--- config.mk ---
export PLATFORM = asap7
export DESIGN_NAME = change_dispenser
export DESIGN_NICKNAME = d
export VERILOG_FILES = /design/src/rtl/change_dispenser.sv
export SDC_FILE = /design/constraint.sdc
export NUM_CORES = 1
export LEC_CHECK = 0
export BUFFER_PORTS_ARGS = -buffer_cell BUFx4_ASAP7_75t_R
export CAP_MARGIN = 0
export CELL_PAD_IN_SITES_DETAIL_PLACEMENT = 1
export CELL_PAD_IN_SITES_GLOBAL_PLACEMENT = 1
export CORE_ASPECT_RATIO = 0.6
export CORE_MARGIN = 1
export CORE_UTILIZATION = 45
export CORNER = BC
export CTS_CLUSTER_DIAMETER = 15
export CTS_CLUSTER_SIZE = 8
export DETAILED_ROUTE_END_ITERATION = 10
export PLACE_DENSITY_LB_ADDON = 0.1
export SYNTH_ARGS = -nofsm -noshare
export SYNTH_HDL_FRONTEND = slang
export SYNTH_SLANG_ARGS = --single-unit
--- constraint.sdc ---
# times in ps, capacitances in fF
create_clock -name clk -period 290 [get_ports clk]
set_clock_uncertainty 5 [all_clocks]
set_input_delay 29 -clock clk [delete_from_list [all_inputs] [get_ports clk]]
set_output_delay 29 -clock clk [all_outputs]
set_load 10 [all_outputs]
--- src/rtl/change_dispenser.sv ---
// change_dispenser: greedy coin payout FSM with per-denomination
// hopper inventory, restocking and shortfall fault reporting.
module change_dispenser #(
  parameter int INV_W    = 6,
  parameter int INIT_INV = 20
) (
  input  logic             clk,
  input  logic             reset,
  input  logic             refund,
  input  logic [7:0]       credit,
  input  logic             coin_ack,
  input  logic             load,
  input  logic [1:0]       load_type,
  input  logic [INV_W-1:0] load_count,
  output logic             clear_credit,
  output logic             coin_valid,
  output logic [1:0]       coin_type,
  output logic             busy,
  output logic             done,
  output logic             error,
  output logic [7:0]       shortfall,
  output logic [INV_W-1:0] inv_p,
  output logic [INV_W-1:0] inv_n,
  output logic [INV_W-1:0] inv_d,
  output logic [INV_W-1:0] inv_q
);

  typedef enum logic [2:0] {
    S_IDLE,
    S_SELECT,
    S_ISSUE,
    S_DONE,
    S_FAULT
  } state_t;

  localparam logic [INV_W-1:0] INIT_V = INV_W'(INIT_INV);

  state_t           state_q;
  logic [7:0]       rem_q;
  logic [INV_W-1:0] stock_q [4];

  logic             sel_ok_d;
  logic [1:0]       sel_type_d;
  logic [INV_W:0]   ld_sum_d;
  logic [INV_W-1:0] ld_new_d;

  function automatic logic [7:0] coin_val(input logic [1:0] t);
    logic [7:0] v;
    unique case (t)
      2'd0:    v = 8'd1;
      2'd1:    v = 8'd5;
      2'd2:    v = 8'd10;
      default: v = 8'd25;
    endcase
    return v;
  endfunction

  // Largest denomination that fits the remainder and is in stock.
  always_comb begin
    sel_ok_d   = 1'b1;
    sel_type_d = 2'd0;
    if (rem_q >= 8'd25 && stock_q[3] != '0)
      sel_type_d = 2'd3;
    else if (rem_q >= 8'd10 && stock_q[2] != '0)
      sel_type_d = 2'd2;
    else if (rem_q >= 8'd5 && stock_q[1] != '0)
      sel_type_d = 2'd1;
    else if (rem_q != 8'd0 && stock_q[0] != '0)
      sel_type_d = 2'd0;
    else
      sel_ok_d = 1'b0;
  end

  // A carry out of the sum means the counter would exceed its maximum.
  always_comb begin
    ld_sum_d = {1'b0, stock_q[load_type]} + {1'b0, load_count};
    ld_new_d = ld_sum_d[INV_W] ? '1 : ld_sum_d[INV_W-1:0];
  end

  always_ff @(posedge clk) begin
    if (!reset) begin
      state_q      <= S_IDLE;
      rem_q        <= 8'd0;
      clear_credit <= 1'b0;
      coin_valid   <= 1'b0;
      coin_type    <= 2'd0;
      busy         <= 1'b0;
      done         <= 1'b0;
      error        <= 1'b0;
      shortfall    <= 8'd0;
      for (int i = 0; i < 4; i++)
        stock_q[i] <= INIT_V;
    end else begin
      clear_credit <= 1'b0;
      done         <= 1'b0;
      unique case (state_q)
        S_IDLE: begin
          if (load)
            stock_q[load_type] <= ld_new_d;
          if (refund) begin
            busy <= 1'b1;
            if (credit != 8'd0) begin
              rem_q        <= credit;
              clear_credit <= 1'b1;
              state_q      <= S_SELECT;
            end else begin
              done    <= 1'b1;
              state_q <= S_DONE;
            end
          end
        end
        S_SELECT: begin
          if (rem_q == 8'd0) begin
            done    <= 1'b1;
            state_q <= S_DONE;
          end else if (sel_ok_d) begin
            coin_type  <= sel_type_d;
            coin_valid <= 1'b1;
            state_q    <= S_ISSUE;
          end else begin
            error     <= 1'b1;
            shortfall <= rem_q;
            state_q   <= S_FAULT;
          end
        end
        S_ISSUE: begin
          if (coin_ack) begin
            rem_q <= rem_q - coin_val(coin_type);
            stock_q[coin_type] <=
              stock_q[coin_type] - 1'b1;
            coin_valid <= 1'b0;
            state_q    <= S_SELECT;
          end
        end
        S_DONE: begin
          busy    <= 1'b0;
          state_q <= S_IDLE;
        end
        S_FAULT: begin
          if (load) begin
            stock_q[load_type] <= ld_new_d;
            error     <= 1'b0;
            shortfall <= 8'd0;
            state_q   <= S_SELECT;
          end
        end
        default: begin
          state_q <= S_IDLE;
        end
      endcase
    end
  end

  assign inv_p = stock_q[0];
  assign inv_n = stock_q[1];
  assign inv_d = stock_q[2];
  assign inv_q = stock_q[3];

endmodule

Word level (Yosys, flattened, before mapping)
Memory sizes are Yosys's and may differ from the RTL's. A register that Yosys moved wholly into a read port is not among the register bits.
Cells that the tools add are included.
{"block": "word_totals", "ram_bits": 24, "regBits": 26, "elab_cells": 120, "inputBits": 21, "n_memories": 1}
{"block": "classes", "muxes": 63, "n_reduce_logical": 26, "bitwise": 2, "magnitude_cmp": 3, "addsub": 3, "eq_ne": 13}
{"name": "stock_q", "words": 4, "word_bits": 6, "read_ports": 6, "rd_ports_with_merged_regs": 1, "write_ports": 4, "line": "40", "rtl": "logic [INV_W-1:0] stock_q [4];"}
{"operator": "8-bit 2-to-1 mux", "n": 9}
{"operator": "8-bit one-hot mux with 2 select lines", "n": 2}
{"operator": "1-bit 2-to-1 mux", "n": 30}
{"operator": "6-bit 2-to-1 mux", "n": 4}
{"operator": "6-bit nonzero test", "n": 4}
{"operator": "8-bit nonzero test", "n": 2}
{"operator": "3-bit 2-to-1 mux", "n": 5}
{"operator": "5-bit one-hot mux with 3 select lines", "n": 1}
{"operator": "2-bit 2-to-1 mux", "n": 7}
{"operator": "2-bit != test (second input constant)", "n": 7}
{"operator": "3-bit one-hot mux with 4 select lines", "n": 1}
{"operator": "4-bit AND reduction", "n": 3}
{"operator": "6-bit OR reduction", "n": 2}
{"operator": "3-bit AND reduction", "n": 3}
{"operator": "8-bit by 3-bit greater-or-equal comparator with 1-bit output (second input constant)", "n": 1}
{"operator": "8-bit by 4-bit greater-or-equal comparator with 1-bit output (second input constant)", "n": 1}
{"operator": "8-bit by 5-bit greater-or-equal comparator with 1-bit output (second input constant)", "n": 1}
{"operator": "8-bit logical NOT", "n": 1}
{"operator": "1-bit one-hot mux with 2 select lines", "n": 4}
{"operator": "2-bit nonzero test", "n": 4}
{"operator": "8-bit subtractor", "n": 1}
{"operator": "6-bit by 6-bit adder with 7-bit output", "n": 1}
{"operator": "3-bit by 2-bit equality test with 1-bit output (second input constant)", "n": 2}
{"operator": "6-bit by 1-bit subtractor with 6-bit output (second input constant)", "n": 1}
{"operator": "10 further kinds", "n": 13}

Logic depth before layout (Yosys ltp)
An unclocked memory read counts as a cell.
{"block": "logic_depth", "word_depth": 10, "ltp_mapped": 14, "ltp_nobuf": 11}

Least setup slack after synthesis
Ideal clock, no wire load.
{"block": "synth_timing", "path_kind": "register to register", "from": "mem stock_q[1][0]", "to": "mem stock_q[3][4]", "arrival_time_ps": 279.4, "slack_ps": -9.8, "required_ps": 269.6, "stages_incl_launch_ff": 13, "cell_sequence": "DFFHQNx1 -> INVx1 -> OA211x2 -> OA21x2 -> FAx1 -> INVx1 -> OA31x2 -> OA22x2 -> OA211x2 -> AO21x1 -> AO32x1 -> BUFx6f -> AOI21x1"}
{"item": "from (decl)", "line": "40"}

==> results.cfg <==
[synth]
synth-simple-area-share_pct = 25.62
synth_area_leaders = DFFHQNx1 (28%), AO21x1 (7.1%), OA21x2 (6.4%)
yosysTopAreaCellShare_pct = 27.87
synth_common_cells = INVx1 (61), DFFHQNx1 (52), AO21x1 (44), AND3x1 (39), NAND2x1 (35)
yosysMostFrequentCell = INVx1
synth-adder-area-share_pct = 1.474
seq_area_frac_synth_pct = 27.87
syn_inst = 467
ys_ff_latch = 52
synthFlopType = DFFHQNx1
yosysWarningCount = 1
syn_area_um2 = 54.41
synth_xor_xnor_area_share_pct = 4.502
synth_fp_nets = 490
synth_compound_area_share_pct = 30.23
async_flop_share_pct = 0
synth_top_area_cell = DFFHQNx1
avgSynthCellArea_um2 = 0.1165
synth_comb_area_leader = compound AO/OA/AOI/OAI gates
synth_cell_type_count = 41

[global_route]
grtUsageTotal_pct = 10.63
grt_pass1_vias = 4333
grt_pass1_wl_um = 2276
grt-ovfl-total = 0
grt_start_max_net_pins = 31

[clock_network]
postCtsSetupBuffers = 0
clock-sinks = 52
htreeDepth = 2
cts_buffers = 5
clockBufferDepth = 2
clock-root-buffer = BUFx4
clk_pin_slew_ps = 23
clk_latency_ps = 46
tritoncts = built
cts_resized = 0

[detailed_routing]
vias = 4713
drc_errors = 0
detail_route.wl_per_cell_um = 2.480
via_per_inst = 7.908
drtAntennaViolNets = 0
dr.pass1.iters = 4
wl_um = 1478
first_iter_violations = 105

[floorplanning]
dieWidth_um = 16.20
die_area_um2 = 170.4
rows = 31
io_pins = 60
initial_core_util_pct = 45.95
core_um2 = 118.4
fp.dieH_um = 10.52

[layout]
area_growth_pct = 15.49
post-route-util_pct = 53.07
nets = 556
insertedDiodeCount = 0
drive_gt1_share_pct = 40.45

[sta]
setup_tns_ps = 0
layout_min_cycle_time_ps = 279.9
min_period_over_period_pct = 96.52
setup_viol = 0
relSlewSlack_pct = 73.98
slew_viol_final = 0
fmax_ghz = 3.573
rsz0062_at_grt = no
hold_viol_final = 0
worst_pin_slew_ps = 83.25

[pwr]
switching_share_pct = 44.59
internal_power_mw = 1.065
power_density_nw_per_um2 = 30600
clockPowerShare_pct = 9.9
finalPower_mw = 1.923
p_switching_mw = 0.8573
leakage_nw = 44.54
power_frac_comb_pct = 64.3
seqPwrFrac_pct = 25.8
vdd_drop_max_uv = 6427

[worst_setup_path]
start_kind = register
critical_path.max_fanout = 4
worst_ep_arrival_time_ps = 310
path_cells = INVx2, OA211x2, OA21x2, FAx1, INVx1, OA31x2, OA22x2, OA211x2, AO21x1, AO32x1, AOI21x1
rrSetupSlack_ps = 10
crit_slowest_cell = DFFHQNx1
crit_path_end_kind = register
path_class = register to register
slowest_delay_ps = 49
cp.required_ps = 320
critPathMostFrequentCell = OA211x2

[placed_design]
hpwl_um = 1178
routabilityCongestion = 0.6069
portBuffers = 59

[status]
outcome = finished clean

[job]
drv_cap = 0

[min_path]
hp-class = input port to register
## per-stage QoR
stage | instance area [um^2] | cells | hold slack [ps] | worst slack [ps]
floorplan | 54.49 | 467 | 23.55 | 4.268
global placement | 61.67 | 587 | 41.65 | 6.381
detailed placement | 61.67 | 587 | 41.95 | 2.084
CTS | 62.84 | 596 | 2.882 | 10.27
global route | 62.84 | 596 | 2.209 | 2.538
finish | 62.84 | 596 | 3.870 | 10.10
## cell usage in the layout (no fill, tap or decap), types with 9 or more instances in the layout
master / Yosys / layout
OR3x1: 11 / 11
NAND2x1: 35 / 35
BUFx3: 2 / 23
AND4x1: 10 / 10
XNOR2x2: 9 / 9
BUFx4: 0 / 64
OA211x2: 27 / 27
AO21x1: 44 / 44
AOI21x1: 12 / 12
AND3x1: 39 / 39
INVx1: 61 / 56
OA21x2: 34 / 34
DFFHQNx1: 52 / 52
AO32x1: 10 / 10
AND2x2: 20 / 20
NOR2x1: 26 / 26
## cell families (layout without fill, tap and decap cells)
kind of cell | Yosys count | in the layout
compound gates | 152 | 152
xor+xnor | 15 | 15
fa+ha+maj | 5 | 5
buf+inv | 88 | 155
flops | 52 | 52
simple gates | 155 | 155
## timing repair
| item | in CTS | in global routing |
|---|---|---|
| endpoints found under the setup margin | 0 | 0 |
| hold buffers | 1 | 0 |
| hold endpoints to repair | 1 | 0 |
## area by class of cell
type | instances | area [um^2]
flip-flops and latches | 52 | 15.16
well taps | 62 | 1.808
inverters | 63 | 2.887
clock buffers | 8 | 1.094
multi-input cells | 327 | 33.64
fillers | 869 | 55.58
repair buffers | 84 | 8.252
## per-layer routing
| layer | vias up | wire length (um) | track usage, % |
|---|---|---|---|
| M1 | 1743 | - | - |
| M2 | 2586 | 668 | 28.90 |
| M3 | 328 | 589 | 17.42 |
| M4 | 48 | 171 | 3.184 |
| M5 | 8 | 31 | 1.869 |
| M6 | 0 | 16 | 1.075 |
| M7 | - | 0 | 0 |
## flip-flops by register name, indices dropped and copies added, names as in the netlist, named ones only
signal / flops
busy: 1
clear_credit: 1
coin_type: 2
coin_valid: 1
done: 1
error: 1
rem_q: 8
shortfall: 8
state_q: 3
stock_q: 24
## critical path: cells and delay by family, from the launching register on
kind	cells	cell delay, ps
DFF	1	49
adders and majority gates	1	24
AOI/OAI and AO/OA	8	171
buffers and inverters	2	19
## power by group through the flow
stage,Combinational [mW],Clock (mW),Sequential (mW)
floorplan,1.06,0,0.472
global placement,1.22,0,0.506
detailed placement,1.23,0,0.507
CTS,1.23,0.190,0.495
global route,1.28,0.200,0.501
finish,1.24,0.190,0.496
## path summary, 6_finish.rpt
kind / from / to / depth (start not counted)
worst max-delay path: stock_q[1][0]$_SDFFCE_PN0P_ / stock_q[2][4]$_SDFFCE_PN1P_ / 11
worst min-delay path: coin_ack / coin_valid$_SDFFE_PN0P_ / 3
worst max register to register: stock_q[1][0]$_SDFFCE_PN0P_ / stock_q[2][4]$_SDFFCE_PN1P_ / 11
worst min register to register: rem_q[6]$_SDFFE_PN0P_ / rem_q[6]$_SDFFE_PN0P_ / 1
No activity file was read; power rests on OpenSTA's default activity.
